## config.mk

```make
export PLATFORM = ihp-sg13g2
export DESIGN_NAME = mo_mul_arbiter
export DESIGN_NICKNAME = d
export VERILOG_FILES = /design/src/rtl/mo_mul_arbiter.sv
export SDC_FILE = /design/constraint.sdc
export NUM_CORES = 1
export LEC_CHECK = 0
export ABC_CLOCK_PERIOD_IN_PS = 2800
export BUFFER_PORTS_ARGS = -buffer_cell sg13g2_buf_4
export CORE_MARGIN = 20
export CORE_UTILIZATION = 40
export CTS_BUF_LIST = sg13g2_buf_16
export CTS_CLUSTER_SIZE = 5
export DETAILED_ROUTE_END_ITERATION = 16
export PLACE_DENSITY = 0.59
export SLEW_MARGIN = 40
export SYNTH_ARGS = -nofsm -noshare
export SYNTH_HDL_FRONTEND = slang
export SYNTH_SLANG_ARGS = --single-unit
```

## constraint.sdc

```tcl
create_clock -name clk -period 2.8 [get_ports clk]
set_input_delay 0.14 -clock clk [delete_from_list [all_inputs] [get_ports clk]]
set_output_delay 0.14 -clock clk [all_outputs]
set_load 0.03 [all_outputs]
```

## src/rtl/mo_mul_arbiter.sv

```systemverilog
// mo_mul_arbiter: shares one pipelined Montgomery multiplier (mo_mul) among NREQ
// requesters. One issue per cycle, an owner tag rides alongside every product,
// and each result is handed back to its owner as a one-cycle rsp_valid pulse.
// Build option: define MO_MUL_ARB_FIXPRIO_EN for fixed priority (lowest index
// wins); otherwise round-robin arbitration is used.
//
// mo_mul computes r == a*b*2^-WIDTH (mod Q) in centred form, one bit of a per
// stage. It is a free-running datapath without reset or stall; all control
// state (validity, ownership) lives in the arbiter's tag pipeline.

module mo_mul #(
  parameter int WIDTH = 12,
  parameter int Q     = 3329
) (
  input  logic                    clk,
  input  logic [WIDTH-1:0]        a_i,
  input  logic [WIDTH-1:0]        b_i,
  output logic signed [WIDTH:0]   r_o
);

  localparam logic [WIDTH:0] Q_T       = (WIDTH+1)'(Q);
  localparam logic [WIDTH:0] Q_HALF_UP = (WIDTH+1)'((Q + 1) / 2);
  localparam logic [WIDTH:0] Q_HALF_DN = (WIDTH+1)'((Q - 1) / 2);

  logic [WIDTH:0] t_out_q;
  logic [WIDTH:0] r_pos;

  genvar gi;
  generate
    for (gi = 0; gi < WIDTH; gi++) begin : g_stage
      // Each stage consumes bit 0 of its remaining 'a' bits, so the operand
      // shrinks by one bit per stage and nothing unused is carried along.
      localparam int AW = WIDTH - gi;
      logic [AW-1:0]    a_in;
      logic [WIDTH-1:0] b_in;
      logic [WIDTH:0]   t_in;
      logic [WIDTH+1:0] s;
      logic [WIDTH:0]   t_next;

      if (gi == 0) begin : g_src
        assign a_in = a_i;
        assign b_in = b_i;
        assign t_in = '0;
      end else begin : g_src
        logic [AW-1:0]    a_q;
        logic [WIDTH-1:0] b_q;
        logic [WIDTH:0]   t_q;
        // Capture the previous stage's partial sum and the operand bits still needed
        always_ff @(posedge clk) begin
          a_q <= g_stage[gi-1].a_in[AW:1];
          b_q <= g_stage[gi-1].b_in;
          t_q <= g_stage[gi-1].t_next;
        end
        assign a_in = a_q;
        assign b_in = b_q;
        assign t_in = t_q;
      end

      // t stays <= 2Q, so t + b + Q < 2^(WIDTH+2) for any Q < 2^WIDTH.
      assign s = {1'b0, t_in} + (a_in[0] ? {2'b00, b_in} : '0);
      // (s + Q) / 2 for odd s (Q odd) equals floor(s/2) + (Q+1)/2.
      assign t_next = s[WIDTH+1:1] + (s[0] ? Q_HALF_UP : '0);
    end
  endgenerate

  // Output register: the last stage result lands here
  always_ff @(posedge clk) begin
    t_out_q <= g_stage[WIDTH-1].t_next;
  end

  // Fold 0..2Q into 0..Q, then centre into (-Q/2, Q/2]; Q itself maps to 0.
  assign r_pos = (t_out_q >= Q_T) ? (t_out_q - Q_T) : t_out_q;
  assign r_o   = (r_pos > Q_HALF_DN) ? $signed(r_pos - Q_T) : $signed(r_pos);

endmodule

module mo_mul_arbiter #(
  parameter  int WIDTH = 12,
  parameter  int NREQ  = 2,
  localparam int IDW   = $clog2(NREQ)
) (
  input  logic                    clk,
  input  logic                    rst,
  input  logic [NREQ-1:0]         req_valid,
  output logic [NREQ-1:0]         req_ready,
  input  logic [NREQ*WIDTH-1:0]   req_a,
  input  logic [NREQ*WIDTH-1:0]   req_b,
  output logic [NREQ-1:0]         rsp_valid,
  output logic signed [WIDTH:0]   rsp_data,
  output logic                    busy
);

  localparam int Q = 3329;

  logic                  grant_any;
  logic [IDW-1:0]        grant_id;
  logic [WIDTH-1:0]      a_q, a_d;
  logic [WIDTH-1:0]      b_q, b_d;
  logic [WIDTH:0]        tag_v_q;
  logic [IDW-1:0]        tag_id_q [0:WIDTH];
  logic signed [WIDTH:0] mul_r;

  // Index of the lowest set bit; zero when the vector is empty.
  function automatic logic [IDW-1:0] lowest(input logic [NREQ-1:0] v);
    logic [IDW-1:0] r;
    r = '0;
    for (int i = NREQ - 1; i >= 0; i--) begin
      if (v[i]) r = IDW'(i);
    end
    return r;
  endfunction

  assign grant_any = |req_valid;

`ifdef MO_MUL_ARB_FIXPRIO_EN
  // Fixed priority: lowest requesting index wins
  always_comb begin
    grant_id = lowest(req_valid);
  end
`else
  logic [IDW-1:0]  ptr_q, ptr_d;
  logic [NREQ-1:0] mask_hi;
  logic [NREQ-1:0] masked_valid;

  genvar gi;
  generate
    for (gi = 0; gi < NREQ; gi++) begin : g_mask
      assign mask_hi[gi] = (IDW'(gi) > ptr_q);
    end
  endgenerate

  assign masked_valid = req_valid & mask_hi;

  // Round-robin: first requester above the last winner, else wrap to the lowest
  always_comb begin
    grant_id = (|masked_valid) ? lowest(masked_valid) : lowest(req_valid);
    ptr_d    = grant_any ? grant_id : ptr_q;
  end

  // Pointer remembers the last winner; idle cycles leave it alone
  always_ff @(posedge clk or posedge rst) begin
    if (rst) ptr_q <= IDW'(NREQ - 1);
    else     ptr_q <= ptr_d;
  end
`endif

  genvar gr;
  generate
    for (gr = 0; gr < NREQ; gr++) begin : g_port
      assign req_ready[gr] = grant_any && (grant_id == IDW'(gr));
      assign rsp_valid[gr] = tag_v_q[WIDTH] && (tag_id_q[WIDTH] == IDW'(gr));
    end
  endgenerate

  // Select the winner's operands; hold the stage-0 registers when idle
  always_comb begin
    a_d = a_q;
    b_d = b_q;
    for (int i = 0; i < NREQ; i++) begin
      if (req_ready[i]) begin
        a_d = req_a[i*WIDTH +: WIDTH];
        b_d = req_b[i*WIDTH +: WIDTH];
      end
    end
  end

  // Stage-0 operand registers feeding the multiplier
  always_ff @(posedge clk or posedge rst) begin
    if (rst) begin
      a_q <= '0;
      b_q <= '0;
    end else begin
      a_q <= a_d;
      b_q <= b_d;
    end
  end

  // Tag pipeline: one {valid,id} per multiplier stage, bubbles on idle cycles
  always_ff @(posedge clk or posedge rst) begin
    if (rst) begin
      tag_v_q <= '0;
      for (int i = 0; i <= WIDTH; i++) tag_id_q[i] <= '0;
    end else begin
      tag_v_q     <= {tag_v_q[WIDTH-1:0], grant_any};
      tag_id_q[0] <= grant_id;
      for (int i = 1; i <= WIDTH; i++) tag_id_q[i] <= tag_id_q[i-1];
    end
  end

  mo_mul #(
    .WIDTH (WIDTH),
    .Q     (Q)
  ) u_mo_mul (
    .clk (clk),
    .a_i (a_q),
    .b_i (b_q),
    .r_o (mul_r)
  );

  assign rsp_data = mul_r;
  assign busy     = |tag_v_q;

endmodule

```

### Word-level counts from Yosys, hierarchy flattened

Index checks and enable logic that the tools add are counted.

| storage, ports and cells | value |
|---|---|
| register bits | 405 |
| input bits | 52 |

| operators by class | value |
|---|---|
| add/sub/neg operators | 25 |
| order comparisons | 3 |
| muxes and demuxes | 35 |
| bitwise gates (word level) | 3 |
| reduce and logical (&&, ||, !) cells | 8 |

Operators by type and width:

| kind | count |
|---|---|
| 2-to-1 mux 12 bit | 16 |
| adder 13 bit | 12 |
| adder 13 x 14 -> 14 bit | 11 |
| 2-to-1 mux 11 bit | 12 |
| 2-to-1 mux 13 bit | 2 |
| subtractor 13 x 12 -> 13 bit, second input constant | 2 |
| greater-or-equal comparator 13 x 12 -> 1 bit, second input constant | 1 |
| > comparator 13 x 11 -> 1 bit, second input constant | 1 |
| OR reduction 13 bit | 1 |
| 2-to-1 mux 1 bit | 5 |
| logical AND 1 bit | 4 |
| OR reduction 2 bit | 2 |
| bitwise AND 2 bit | 1 |
| inverter 1 bit | 2 |
| nonzero test 2 bit | 1 |
| > comparator 1 bit, first input constant | 1 |

### Logic depth before layout (Yosys ltp)

Gate-level depths: netlist of the first run.

| logic depth | value |
|---|---|
| depth in word-level cells | 9 |
| mapped depth | 18 |
| gate-level depth less buffers | 12 |

### Hierarchy

From an unflattened synthesis of the first run, not the netlist that was laid out.

| unflattened totals | value |
|---|---|
| cell total of the unflattened synthesis | 3284 |
| area total of the unflattened synthesis | 47844.4 um2 |

Modules (own cells, without submodules):

| module | times used | cells each | area an instance (um2) |
|---|---|---|---|
| mo_mul | 1 | 3109 | 44152.1 |
| mo_mul_arbiter | 1 | 175 | 3692.3 |

### Worst setup path before layout of the first run

Ideal clock, no wire load.

| timing | value |
|---|---|
| path type | register to output |
| start point | reg u_mo_mul.t_out_q[1] |
| end point | out rsp_data[12] |
| arrival | 2.145 ns |
| data required time | 2.660 ns |
| setup slack | 0.515 ns |
| cell stages (with the launch flop) | 18 |
| buffers on the path | 7 |
| path through | dfrbpq_1 > buf_2 > or4_1 > buf_1 > nor4_1 > buf_2 > o21ai_1 > buf_4 > a21oi_1 > buf_2 > xnor2_1 > a22oi_1 > nand2b_1 > buf_1 > o21ai_1 > a21o_1 > a21oi_1 > buf_1 |

| between the ends | value |
|---|---|
| word-level cells in the longest chain between the ends | 4 |
| elaborated cells on any way between the ends | 6 |
| classes of those cells | add/sub: 2; order compare: 2; mux: 2 |

RTL lines:

| what | line | source |
|---|---|---|
| start, declared | 25 | `logic [WIDTH:0] t_out_q;` |
| start signal, assigned | 68 | `t_out_q <= g_stage[WIDTH-1].t_next;` |
| subtractor 13 x 12 -> 13 bit or greater-or-equal comparator 13 x 12 -> 1 bit (tied branches) | 72 | `assign r_pos = (t_out_q >= Q_T) ? (t_out_q - Q_T) : t_out_q;` |
| 2-to-1 mux 13 bit (*) | 72 |  |
| subtractor 13 x 12 -> 13 bit or > comparator 13 x 11 -> 1 bit (tied branches) | 73 | `assign r_o = (r_pos > Q_HALF_DN) ? $signed(r_pos - Q_T) : $signed(r_pos);` |
| 2-to-1 mux 13 bit (*) | 73 |  |
| end, declared | 89 | `output logic signed [WIDTH:0] rsp_data,` |

Every way passes the cells marked *; elsewhere a longest branch is shown, timed or not.

### Worst setup path after layout of the first run

| timing | value |
|---|---|
| start point | reg u_mo_mul.g_stage[1].g_src.a_q[0] |
| end point | reg u_mo_mul.g_stage[2].g_src.t_q[11] |

| between the ends | value |
|---|---|
| word-level cells in the longest chain between the ends | 4 |

RTL lines:

| what | line | source |
|---|---|---|
| start, declared | 45 | `logic [AW-1:0] a_q;` |
| start signal, assigned | 50 | `a_q <= g_stage[gi-1].a_in[AW:1];` |
| 2-to-1 mux 12 bit (*) | 60 | `assign s = {1'b0, t_in} + (a_in[0] ? {2'b00, b_in} : '0);` |
| adder 13 x 14 -> 14 bit (*) | 60 |  |
| 2-to-1 mux 11 bit | 62 | `assign t_next = s[WIDTH+1:1] + (s[0] ? Q_HALF_UP : '0);` |
| adder 13 bit (*) | 62 |  |
| named net u_mo_mul.g_stage[1].t_next[11] | 38 | `logic [WIDTH:0] t_next;` |
| end signal, assigned | 52 | `t_q <= g_stage[gi-1].t_next;` |
| end, declared | 47 | `logic [WIDTH:0] t_q;` |

The timed path passes the listed nets; every way through them passes the cells marked *.
A chain may end at the register's enable or synchronous reset.

==> impl_summary.txt, run 1 <==
----------------------------------------------------
[Detailed routing]
  Uppermost signal routing layer after detailed routing ... Metal5
  # DRC ... 0
  Detail Route Metal3 WL ... 29.7 mm
  Detail Route Antenna Nets ... 0
  DRT iter0 DRCs ... 935
  Wirelength per Cell ... 20.9 um
  Vias/cell ... 5.79
  Detailed-routed wire length on Metal4 ... 1.00 mm
  Final Routed Wirelength ... 73.5 mm
  Total vias in the final route ... 20400
  Metal2 wire length ... 42.9 mm
  Number of search-and-repair iterations in the first detailed-routing pass ... 4

[CTS]
  Root buffer selected by CTS ... sg13g2_buf_16
  Insertion delay of the later-clocked pin in the worst-skew pair ... 0.34 ns
  Number of buffers added by the clock tree synthesis step ... 98
  CTS Buffer Depth ... 3
  Sinks on Clock Net ... 404
  Clock slew at the register clock pins of the worst setup and hold paths ... 0.02 ns
  Clock tree from TritonCTS ... built
  Number of H-tree levels ... 4

[Yosys]
  Warnings, synthesis ... 1
  Top cells by count, synth ... 404 x sg13g2_dfrbpq_1, 334 x sg13g2_nand2_1, 265 x sg13g2_o21ai_1, 261 x sg13g2_buf_1, 234 x sg13g2_xnor2_1
  Cell type with the highest aggregate area in the netlist ... sg13g2_dfrbpq_1
  Number of instances in the synthesized netlist ... 3197
  Predominant post-synthesis flop cell ... sg13g2_dfrbpq_1
  Cell area after technology mapping ... 0.0472 mm^2
  Synth cell types ... 40
  Post-Synthesis Mean Instance Area ... 14.8 um^2
  Proportion of netlist area held by the largest area contributor ... 42.0%
  Top cells by area, synth ... sg13g2_dfrbpq_1 42%, sg13g2_xnor2_1 7.2%, sg13g2_nand2_1 5.1%
  Yosys reg bits ... 404
  Share of synthesized area occupied by flip-flops and latches ... 42.0%
  Cell with the most instances after synthesis ... sg13g2_dfrbpq_1

[Setup path]
  Bufs and invs on worst path ... 1
  Crit path largest cell delay ... 0.32 ns
  Required time worst endpoint ... 2.99 ns
  Critical path class ... flip-flop to flip-flop
  Crit path launch type ... flip-flop
  CP delay by family, top ... compound AO/OA/AOI/OAI gates
  Crit path top cell by count ... sg13g2_o21ai_1
  Critical-path maximum fanout ... 8
  Data arrival time at the worst-slack endpoint ... 2.76 ns
  Worst path cell trace ... inv_1 > or4_1 > o21ai_1 > a21oi_1 > o21ai_1 > a22oi_1 > o21ai_1 > a22oi_1 > nor4_2 > a21oi_2 > nor4_2 > xor2_1
  Crit end category ... flip-flop
  Slowest cell on the critical path ... sg13g2_o21ai_1

[Timing]
  Final Max Tran Viols ... 0
  Final Setup Violations ... 0
  Final count of hold timing violations ... 0
  Number of max-fanout violations in the final report ... 1
  Shortest period the worst path allows ... 2.57 ns
  Final worst path period share ... 91.8%
  Fmax ... 389 MHz
  Fin Clk Skew ... 0.0134 ns
  Transition time at the pin with the least slew margin ... 0.432 ns
  TNS Setup ... 0 ns
  Relative max-transition margin ... 82.8%
  Setup repair after global routing missed its margin ... no

[Floorplanning]
  Tap cell count ... 0
  Die X ... 383 um
  IO Count ... 70
  Placeable core region ... 0.117 mm^2
  DIE AREA ... 0.147 mm^2
  Die Ht ... 383 um
  Effective utilization at floorplan ... 40.4%
  Row count ... 90

[Finish]
  Sequential cell area in the final layout ... 0.0198 mm^2
  Growth of design area from synthesis to finish ... 14.7%
  Number of antenna cells inserted ... 0
  NumNets Final ... 3556
  Number of fill cells ... 6881
  Proportion of layout cells with a drive suffix above 1 ... 6.57%
  Area of the multi-input gates ... 0.0231 mm^2

[Power and ir drop]
  Worst IR drop on VDD ... 12800 uV
  Leakage power figure ... 4.26 uW
  Total power per unit cell area ... 509 mW/mm^2
  Post-route total power ... 27600 uW

[Min path]
  Worst hold-check path type ... primary input to asynchronous set/reset pin

[GRT]
  Global-route wire length before repair ... 121 mm
  Via count of the first global-routing pass ... 20300
  Maximum number of pins on one net before global-route repair ... 17
  Grt ovf ... 0
  Overall Global Routing Usage ... 6.49%
  Antenna violations before repair ... 0

[Outcome]
  Status ... finished, violations left
  Violations in the final reports ... fanout limit

[Placement]
  Number of I/O port buffers ... 69
  RePlAce Congestion ... 0.476
  DP HPWL ... 55.6 mm

[Run]
  Max-capacitance violation count ... 0

----------------------------------------------------
[sequential cells by signal, summed over array words and instances (netlist names)]
name and flops:
u_mo_mul.g_stage.a_in 66, tag_v_q 13, tag_id_q 13, u_mo_mul.t_out_q 13, u_mo_mul.g_stage.g_src.t_q 142, a_q 12
u_mo_mul.g_stage.b_in 132, ptr_q 1, b_q 12
[area by class of cell]
class | instances | area share, %
Multi-Input combinational cell | 2262 | 42.8
Sequential cell | 404 | 36.6
Clock buffer | 113 | 9.47
Timing Repair Buffer | 242 | 5.01
Tie cell | 353 | 4.73
Inverter | 143 | 1.45
Clock inverter | 1 | 0.0101
[stage by stage]
step	hold slack [ns]	area, um^2	util (%)	instances	worst slack, ns
floorplan	0.184	49700	-	3549	0.515
global placement	0.184	48200	41.3	3353	0.413
detailed placement	0.184	48200	41.3	3353	0.287
CTS	0.0237	54100	46.3	3517	0.111
global route	0.0372	54100	46.4	3518	0.00539
finish	0.0985	54100	46.4	3518	0.230
[cells in the final DEF, fill, tap and decap left out, drive strengths merged]
| master | n |
|---|---|
| tiehi | 353 |
| nor2 | 239 |
| or4 | 18 |
| a21oi | 190 |
| nor2b | 56 |
| nand3b | 26 |
| xor2 | 90 |
| or2 | 61 |
| dlygate4sd3 | 50 |
| buf | 305 |
| and2 | 103 |
| and3 | 25 |
| nor4 | 40 |
| or3 | 28 |
| mux2 | 23 |
| a22oi | 97 |
| a221oi | 75 |
| xnor2 | 234 |
| a21o | 67 |
| nand3 | 107 |
| dfrbpq | 404 |
| nand2b | 47 |
| o21ai | 265 |
| nor3 | 76 |
| nand2 | 335 |
| and4 | 14 |
| nand4 | 46 |
| inv | 144 |
[where the power goes]
group          total, uW  switching [uW]  internal, uW
combinational       8490            4650          3840
clock               8020            2180          5830
sequential         11100            1160          9910
[kinds of logic (layout without fill, tap and decap cells)]
logic type,Yosys count,in the layout,share of synthesized area (%)
XOR/XNOR,324,324,9.97
AND/OR/NAND/NOR,1221,1221,22.9
buffers and inverters,530,499,9.00
multiplexers,23,23,0.885
other,1,353,0.0154
flip-flops,404,404,42.0
AO/OA/AOI/OAI,694,694,15.3
[final timing paths]
path,cells after the start,endpoint,slack [ns],from
max in group asynchronous,5,a_q[3],1.98,rst
max reg2reg,12,u_mo_mul.g_stage[2].g_src.t_q[11],0.23,u_mo_mul.g_stage[1].a_in[0]
min in group clk,0,u_mo_mul.g_stage[7].a_in[1],0.18,u_mo_mul.g_stage[6].a_in[2]
min reg2reg,0,u_mo_mul.g_stage[7].a_in[1],0.18,u_mo_mul.g_stage[6].a_in[2]
min,2,tag_id_q[10],0.1,rst
max,12,u_mo_mul.g_stage[2].g_src.t_q[11],0.23,u_mo_mul.g_stage[1].a_in[0]
[repair_timing]
action                                  4_1_cts  5_1_grt
setup buffers                                 0        1
endpoints found under the setup margin        0        6
hold endpoints to repair                     25        0
gates resized for setup                       0        1
hold buffers                                 50        0
[worst reg2reg max path, stage delays in order, from the launching register on]
cell and delay (ns):
sg13g2_dfrbpq_1 0.26, sg13g2_inv_1 0.16, sg13g2_or4_1 0.24, sg13g2_o21ai_1 0.32, sg13g2_a21oi_1 0.14, sg13g2_o21ai_1 0.13
sg13g2_a22oi_1 0.16, sg13g2_o21ai_1 0.25, sg13g2_a22oi_1 0.14, sg13g2_nor4_2 0.17, sg13g2_a21oi_2 0.13, sg13g2_nor4_2 0.19
sg13g2_xor2_1 0.14
[metal layers]
metal	vias to the layer above	global-route usage, %
Metal3	252	9.83
Metal1	11300	-
Metal2	8809	16.8
Metal5	-	0
Metal4	2	0
(Power assumes the default switching activity.)
==> run 2: changes to the inputs <==
--- a/config.mk
+++ b/config.mk
@@ -6,7 +6,7 @@
 export NUM_CORES = 1
 export LEC_CHECK = 0
 export ABC_CLOCK_PERIOD_IN_PS = 2800
-export BUFFER_PORTS_ARGS = -buffer_cell sg13g2_buf_4
+export BUFFER_PORTS_ARGS = -buffer_cell sg13g2_buf_2
 export CORE_MARGIN = 20
 export CORE_UTILIZATION = 40
 export CTS_BUF_LIST = sg13g2_buf_16
@@ -16,4 +16,5 @@
 export SLEW_MARGIN = 40
 export SYNTH_ARGS = -nofsm -noshare
 export SYNTH_HDL_FRONTEND = slang
+export SYNTH_HIERARCHICAL = 1
 export SYNTH_SLANG_ARGS = --single-unit
==> run 2 against run 1 <==
Against the previous run: the flow still finishes with violations (fanout limit); combinational power increased by 14%; worst hold slack improved by 0.017 ns; register-to-register slack improved by 0.06 ns; sequential share of layout area decreased by 0.27 points; critical endpoint is now rsp_data[4]; cell count increased by 2.6%; sequential power about the same.
==> impl_summary.txt, run 2 <==
----------------------------------------------------
[Outcome]
  Status ... finished, violations left (unchanged)
  Violations in the final reports ... fanout limit (unchanged)

[Run]
  Max-capacitance violation count ... 0 (unchanged)

[Finish]
  Number of non-filler instances in the completed layout ... 3608 (was 3518)
  Number of flip-flops under the largest register name ... 142 (unchanged)
  NumNets Final ... 3646 (was 3556)
  Post-route standard cell area excluding fillers ... 0.0545 mm^2 (was 0.0541 mm^2)
  Reg with most FFs ... u_mo_mul/g_stage.g_src.t_q (was u_mo_mul.g_stage.g_src.t_q)
  Number of antenna cells inserted ... 0 (unchanged)
  Core occupancy in the finished layout ... 46.4% (about the same)
  Proportion of layout cells with a drive suffix above 1 ... 5.74% (was 6.57%)
  Growth of design area from synthesis to finish ... 14.0% (was 14.7%)
  Highest-count cells in the layout ignoring fill and taps ... 404 x sg13g2_dfrbpq_1, 353 x sg13g2_tiehi, 278 x sg13g2_nand2_1 (was 404 x sg13g2_dfrbpq_1, 353 x sg13g2_tiehi, 334 x sg13g2_nand2_1)
  Commonest non-fill, non-tap cell in the layout ... sg13g2_dfrbpq_1 (unchanged)

[Placement]
  Number of I/O port buffers ... 69 (unchanged)
  DP HPWL ... 56.0 mm (was 55.6 mm)
  RePlAce Congestion ... 0.477 (was 0.476)
  Cells after DPL ... 3437 (was 3353)
  Post-Place Cell Area ... 0.0485 mm^2 (was 0.0482 mm^2)

[GRT]
  Via count of the first global-routing pass ... 19900 (was 20300)
  Overall Global Routing Usage ... 6.52% (was 6.49%)
  Maximum number of pins on one net before global-route repair ... 17 (unchanged)
  Grt ovf ... 0 (unchanged)
  Antenna violations before repair ... 0 (unchanged)
  Global-route wire length before repair ... 122 mm (was 121 mm)

[Detailed routing]
  Total vias in the final route ... 21200 (was 20400)
  # DRC ... 0 (unchanged)
  Final Routed Wirelength ... 74.5 mm (was 73.5 mm)
  Vias/cell ... 5.88 (was 5.79)
  Number of search-and-repair iterations in the first detailed-routing pass ... 4 (unchanged)
  DRT iter0 DRCs ... 1080 (was 935)
  Wirelength per Cell ... 20.7 um (was 20.9 um)
  Detail Route Antenna Nets ... 0 (unchanged)

[Timing]
  Setup repair after global routing missed its margin ... no (unchanged)
  Fin Clk Skew ... 0.0223 ns (was 0.0134 ns)
  Final worst path period share ... 90.1% (was 91.8%)
  Final count of hold timing violations ... 0 (unchanged)
  Final Setup Violations ... 0 (unchanged)
  Relative max-transition margin ... 81.0% (was 82.8%)
  Fmax ... 397 MHz (was 389 MHz)
  Shortest period the worst path allows ... 2.52 ns (was 2.57 ns)
  Final Max Tran Viols ... 0 (unchanged)
  Transition time at the pin with the least slew margin ... 0.476 ns (was 0.432 ns)
  TNS Setup ... 0 ns (unchanged)
  Number of max-fanout violations in the final report ... 1 (unchanged)

[CTS]
  Number of buffers added by the clock tree synthesis step ... 98 (unchanged)
  Root buffer selected by CTS ... sg13g2_buf_16 (unchanged)
  Insertion delay of the later-clocked pin in the worst-skew pair ... 0.35 ns (was 0.34 ns)
  Number of H-tree levels ... 4 (unchanged)
  Sinks on Clock Net ... 404 (unchanged)
  Clock slew at the register clock pins of the worst setup and hold paths ... 0.02 ns (about the same)
  CTS Buffer Depth ... 3 (unchanged)
  Clock tree from TritonCTS ... built (unchanged)

[Setup path]
  Required time worst endpoint ... 2.66 ns (was 2.99 ns)
  Crit end category ... output pin (was flip-flop)
  Critical path class ... flip-flop to output pin (was flip-flop to flip-flop)
  Data arrival time at the worst-slack endpoint ... 2.38 ns (was 2.76 ns)
  Worst r2r src ... u_mo_mul/g_stage[6].b_in[0] (was u_mo_mul.g_stage[1].a_in[0])
  Critical-path maximum fanout ... 4 (was 8)
  Crit path launch type ... flip-flop (unchanged)
  Worst Setup SP ... u_mo_mul/t_out_q[3] (was u_mo_mul.g_stage[1].a_in[0])

[Floorplanning]
  Tap cell count ... 0 (unchanged)
  DIE AREA ... 0.149 mm^2 (was 0.147 mm^2)
  Die Ht ... 386 um (was 383 um)
  Row count ... 90 (unchanged)
  IO Count ... 70 (unchanged)
  Effective utilization at floorplan ... 40.7% (was 40.4%)
  Placeable core region ... 0.118 mm^2 (was 0.117 mm^2)
  Die X ... 386 um (was 383 um)

[Power and ir drop]
  Internal power ... 20100 uW (was 19600 uW)
  Part of the total power dissipated in combinational logic ... 33.6% (was 30.8%)
  Leakage power figure ... 4.27 uW (was 4.26 uW)
  Proportion of power drawn by the clock network ... 27.8% (was 29.1%)
  Reported net switching power ... 8570 uW (was 7990 uW)
  Switching portion of total power ... 29.8% (was 29.0%)
  Total power per unit cell area ... 527 mW/mm^2 (was 509 mW/mm^2)
  Worst IR drop on VDD ... 15800 uV (was 12800 uV)
  Share of power burned in registers ... 38.5% (was 40.1%)

[Yosys]
  Warnings, synthesis ... 4 (was 1)
  Proportion of netlist area held by the largest area contributor ... 41.4% (was 42.0%)
  Predominant post-synthesis flop cell ... sg13g2_dfrbpq_1 (unchanged)
  Cell type with the highest aggregate area in the netlist ... sg13g2_dfrbpq_1 (unchanged)
  Cell area after technology mapping ... 0.0478 mm^2 (was 0.0472 mm^2)
  Share of synthesized area occupied by flip-flops and latches ... 41.4% (was 42.0%)
  Post-Synthesis Mean Instance Area ... 14.6 um^2 (was 14.8 um^2)
  Cell with the most instances after synthesis ... sg13g2_dfrbpq_1 (unchanged)
  Yosys reg bits ... 404 (unchanged)
  Top cells by area, synth ... sg13g2_dfrbpq_1 41%, sg13g2_xnor2_1 7.1%, sg13g2_o21ai_1 4.8% (was sg13g2_dfrbpq_1 42%, sg13g2_xnor2_1 7.2%, sg13g2_nand2_1 5.1%)
  Number of instances in the synthesized netlist ... 3284 (was 3197)
  Top cells by count, synth ... 404 x sg13g2_dfrbpq_1, 309 x sg13g2_buf_1, 279 x sg13g2_nand2_1, 270 x sg13g2_nor2_1, 255 x sg13g2_o21ai_1 (was 404 x sg13g2_dfrbpq_1, 334 x sg13g2_nand2_1, 265 x sg13g2_o21ai_1, 261 x sg13g2_buf_1, 234 x sg13g2_xnor2_1)
  Synth cell types ... 41 (was 40)

[Min path]
  Worst hold-check path type ... primary input to asynchronous set/reset pin (unchanged)

----------------------------------------------------
## run 2: changes by cell type after synthesis, moves of 14 or more
cell / previous run / this run
sg13g2_and2_1: 103 / 85
sg13g2_a22oi_1: 97 / 83
sg13g2_buf_1: 261 / 309
sg13g2_buf_4: 44 / 20
sg13g2_inv_1: 139 / 178
sg13g2_nand2_1: 334 / 279
sg13g2_nor2_1: 231 / 270
sg13g2_nand2b_1: 46 / 72
sg13g2_nand3_1: 107 / 121
sg13g2_a221oi_1: 75 / 94
sg13g2_a21o_1: 63 / 86
## run 2: worst paths after layout
check,endpoint,slack [ns],cells after the start
hold / removal,b_q[4],0.12,2
min in group clk,ptr_q,0.14,3
setup / recovery,rsp_data[4],0.28,14
hold reg to reg,u_mo_mul/g_stage[3].a_in[1],0.19,0
max in group asynchronous,tag_v_q[11],1.96,5
setup reg to reg,u_mo_mul/g_stage[7].g_src.t_q[12],0.29,12
## run 2: worst max-delay path, cell delays in order, from the launching register on
cell	delay, ns
sg13g2_dfrbpq_1	0.20
sg13g2_nor4_2	0.21
sg13g2_and4_2	0.26
sg13g2_o21ai_1	0.12
sg13g2_a21oi_2	0.10
sg13g2_mux2_1	0.18
sg13g2_a21oi_1	0.08
sg13g2_o21ai_1	0.12
sg13g2_buf_1	0.10
sg13g2_a21oi_1	0.09
sg13g2_a21oi_2	0.07
sg13g2_or3_1	0.18
sg13g2_o21ai_1	0.13
sg13g2_nand2_1	0.07
sg13g2_buf_2	0.11
## run 2: power groups by stage
stage | sequential [uW] | combinational (uW) | clock, uW
global placement | 11100 | 9490 | 0
detailed placement | 11100 | 9530 | 0
global route | 11300 | 10800 | 8370
CTS | 11100 | 9650 | 8120
finish | 11100 | 9660 | 7990
floorplan | 10200 | 9240 | 0
## run 2: area by class of cell
cell class,count,area [um^2]
multi-input combinational,2290,23600
clock buffer,113,5130
timing repair buffer,268,2520
fill,6976,63000
tie,353,2560
clock inverter,1,5.44
sequential,404,19800
inverter,179,976
## run 2: routing by layer
metal	routed length [um]	share of wire (%)	up-vias	global-route usage (%)
Metal1	-	-	11600	-
Metal2	46000	62	9285	18.5
Metal3	26800	36	344	8.55
Metal4	1690	2.3	0	0.0649
Metal5	0	0	-	0
## run 2: cell families after synthesis
family | share of synthesized area [%]
multiplexers | 1.26
AND/OR/NAND/NOR | 22.9
XOR/XNOR | 9.74
AO/OA/AOI/OAI | 15.3
buffers and inverters | 9.45
other | 0.0152
flip-flops | 41.4
## run 2: metrics by stage
stage	setup WS [ns]	power (uW)	hold slack (ns)
3_5_place_dp	0.329	20700	0.184
6_report	0.278	28700	0.115
4_1_cts	0.0956	28900	0.0414
2_1_floorplan	0.510	19500	0.184
5_1_grt	0.00471	30400	0.0625
3_3_place_gp	0.355	20600	0.184
## run 2: what timing repair did
| action | in CTS | in global routing |
|---|---|---|
| resized for setup | 1 | 4 |
| hold buffers | 49 | 0 |
| endpoints found under the hold margin | 25 | 0 |
| setup buffers | 0 | 8 |
| pin swaps | 0 | 3 |
| gates cloned | 0 | 0 |
| endpoints found under the setup margin | 4 | 9 |
==> run 3: changes to the inputs <==
--- a/config.mk
+++ b/config.mk
@@ -12,6 +12,7 @@
 export CTS_BUF_LIST = sg13g2_buf_16
 export CTS_CLUSTER_SIZE = 5
 export DETAILED_ROUTE_END_ITERATION = 16
+export MAX_ROUTING_LAYER = Metal4
 export PLACE_DENSITY = 0.59
 export SLEW_MARGIN = 40
 export SYNTH_ARGS = -nofsm -noshare
==> run 3 against run 2 <==
Against the previous run: the run still ends with fanout limit unresolved; cell area about the same; sequential cell count unchanged; sequential share of layout area about the same; worst hold slack got worse by 0.0061 ns; clock skew decreased by 0.0095 ns; sequential power about the same; die area unchanged; fmax decreased by 1.2%; largest power group unchanged.
==> impl_summary.txt, run 3 (synthesis gave the netlist of run 2 again) <==
----------------------------------------------------
[Timing]
  Fmax ... 392 MHz (was 397 MHz)
  Final worst path period share ... 91.1% (was 90.1%)
  Final Max Tran Viols ... 0 (unchanged)
  Shortest period the worst path allows ... 2.55 ns (was 2.52 ns)
  Relative max-transition margin ... 81.0% (about the same)
  Final Setup Violations ... 0 (unchanged)
  Number of max-fanout violations in the final report ... 1 (unchanged)
  Fin Clk Skew ... 0.0128 ns (was 0.0223 ns)
  Transition time at the pin with the least slew margin ... 0.478 ns (was 0.476 ns)
  Final count of hold timing violations ... 0 (unchanged)
  Worst-case setup margin in the final layout ... 0.249 ns (was 0.278 ns)

[Floorplanning]
  DIE AREA ... 0.149 mm^2 (unchanged)
  Row count ... 90 (unchanged)
  IO Count ... 70 (unchanged)
  Effective utilization at floorplan ... 40.7% (unchanged)
  Tap cell count ... 0 (unchanged)
  Die X ... 386 um (unchanged)
  Placeable core region ... 0.118 mm^2 (unchanged)
  Die Ht ... 386 um (unchanged)

[CTS]
  Number of buffers added by the clock tree synthesis step ... 98 (unchanged)
  Insertion delay of the later-clocked pin in the worst-skew pair ... 0.34 ns (was 0.35 ns)
  Sinks on Clock Net ... 404 (unchanged)
  Number of H-tree levels ... 4 (unchanged)
  CTS Buffer Depth ... 3 (unchanged)
  Root buffer selected by CTS ... sg13g2_buf_16 (unchanged)
  Clock tree from TritonCTS ... built (unchanged)
  Clock slew at the register clock pins of the worst setup and hold paths ... 0.02 ns (about the same)

[Setup path]
  Crit path launch type ... flip-flop (unchanged)
  Endpoint of the lowest-slack register-to-register path ... u_mo_mul/g_stage[4].g_src.t_q[11] (was u_mo_mul/g_stage[7].g_src.t_q[12])
  Data arrival time at the worst-slack endpoint ... 2.41 ns (was 2.38 ns)
  Critical path class ... flip-flop to output pin (unchanged)
  Worst reg-to-reg setup slack ... 0.31 ns (was 0.29 ns)
  Critical-path maximum fanout ... 5 (was 4)
  Required time worst endpoint ... 2.66 ns (about the same)
  Worst r2r src ... u_mo_mul/g_stage[3].g_src.t_q[1] (was u_mo_mul/g_stage[6].b_in[0])
  Worst Reg2Reg Path Length in Cells ... 12 (unchanged)
  Crit end category ... output pin (unchanged)

[Finish]
  NumNets Final ... 3647 (was 3646)
  Post-route standard cell area excluding fillers ... 0.0545 mm^2 (about the same)
  Reg with most FFs ... u_mo_mul/g_stage.g_src.t_q (unchanged)
  Proportion of layout cells with a drive suffix above 1 ... 5.71% (was 5.74%)
  Number of antenna cells inserted ... 0 (unchanged)
  Highest-count cells in the layout ignoring fill and taps ... 404 x sg13g2_dfrbpq_1, 353 x sg13g2_tiehi, 278 x sg13g2_nand2_1 (unchanged)
  Core occupancy in the finished layout ... 46.4% (about the same)
  Number of flip-flops under the largest register name ... 142 (unchanged)
  Growth of design area from synthesis to finish ... 14.0% (about the same)
  Commonest non-fill, non-tap cell in the layout ... sg13g2_dfrbpq_1 (unchanged)

[GRT]
  Overall Global Routing Usage ... 9.00% (was 6.52%)
  Antenna violations before repair ... 0 (unchanged)
  Grt ovf ... 0 (unchanged)
  Via count of the first global-routing pass ... 20100 (was 19900)
  Global-route wire length before repair ... 122 mm (about the same)
  Maximum number of pins on one net before global-route repair ... 17 (unchanged)

[Run]
  Max-capacitance violation count ... 0 (unchanged)

[Placement]
  Post-Place Setup Slack ... 0.329 ns (unchanged)
  Number of I/O port buffers ... 69 (unchanged)
  RePlAce Congestion ... 0.585 (was 0.477)
  DP HPWL ... 56.0 mm (unchanged)
  Post-Place Cell Area ... 0.0485 mm^2 (unchanged)

[Power and ir drop]
  Worst IR drop on VDD ... 16000 uV (was 15800 uV)
  Total power per unit cell area ... 527 mW/mm^2 (about the same)
  Leakage power figure ... 4.27 uW (about the same)

[Detailed routing]
  Total vias in the final route ... 21100 (was 21200)
  Detail Route Antenna Nets ... 0 (unchanged)
  # DRC ... 0 (unchanged)
  Number of search-and-repair iterations in the first detailed-routing pass ... 5 (was 4)
  DRT iter0 DRCs ... 995 (was 1080)
  Wirelength per Cell ... 20.7 um (about the same)
  Final Routed Wirelength ... 74.5 mm (about the same)
  Vias/cell ... 5.86 (was 5.88)

[Min path]
  Worst hold-check path type ... primary input to asynchronous set/reset pin (unchanged)

[Outcome]
  Violations in the final reports ... fanout limit (unchanged)
  Status ... finished, violations left (unchanged)

----------------------------------------------------
[run 3: power by group]
part           switching (uW)  internal (uW)  total, uW
Sequential               1110           9950      11100
Combinational            5300           4360       9660
Clock                    2160           5830       8000
Total                    8570          20100      28700
[run 3: per-stage QoR]
stage	total power [uW]	std cells	setup TNS (ns)	hold slack, ns
after floorplan	19500	3636	0	0.184
after global placement	20600	3437	0	0.184
after detailed placement	20700	3437	0	0.184
after CTS	28900	3600	0	0.0414
after global routing	30400	3609	-0.0153	0.0677
final	28700	3609	0	0.109
[run 3: final cells by class]
class	count	area, um^2
tie	353	2560
inverter	179	976
timing repair buffer	269	2520
sequential	404	19800
multi-input combinational	2290	23500
fill	6975	63000
clock buffer	113	5130
clock inverter	1	5.44
[run 3: what timing repair did]
item / 4_1_cts / 5_1_grt
gates resized for setup: 1 / 3
pin swaps: 0 / 3
hold endpoints to repair: 25 / 0
setup buffers: 0 / 9
endpoints found under the setup margin: 4 / 9
hold buffers: 49 / 0
[run 3: worst max-delay path, cell delays in order (launching register included)]
cell and delay, ns:
sg13g2_dfrbpq_1 0.20, sg13g2_nor4_2 0.21, sg13g2_and4_2 0.27, sg13g2_o21ai_1 0.11
sg13g2_a21oi_1 0.12, sg13g2_mux2_1 0.19, sg13g2_a21oi_1 0.08, sg13g2_o21ai_1 0.11
sg13g2_buf_1 0.11, sg13g2_a21oi_1 0.09, sg13g2_a21oi_2 0.07, sg13g2_or3_1 0.18
sg13g2_o21ai_1 0.13, sg13g2_nand2_1 0.08, sg13g2_buf_2 0.11
[run 3: worst max-delay path by stage]
stage | start | to | cells past startpoint
after floorplan | u_mo_mul/t_out_q[1] | rsp_data[12] | 14
after global placement | u_mo_mul/g_stage[10].g_src.t_q[0] | u_mo_mul/g_stage[11].g_src.t_q[10] | 12
after detailed placement | u_mo_mul/g_stage[6].b_in[0] | u_mo_mul/g_stage[7].g_src.t_q[12] | 12
after CTS | u_mo_mul/t_out_q[1] | rsp_data[4] | 13
after global routing | u_mo_mul/t_out_q[3] | rsp_data[4] | 14
final | u_mo_mul/t_out_q[3] | rsp_data[4] | 14
[run 3: routing by layer]
metal   vias up  routed length, um  track usage [%]
Metal3      360              26800             8.66
Metal5        -                  0                -
Metal1    11600                  -                -
Metal4        0               1950           0.0649
Metal2     9187              45800             18.4
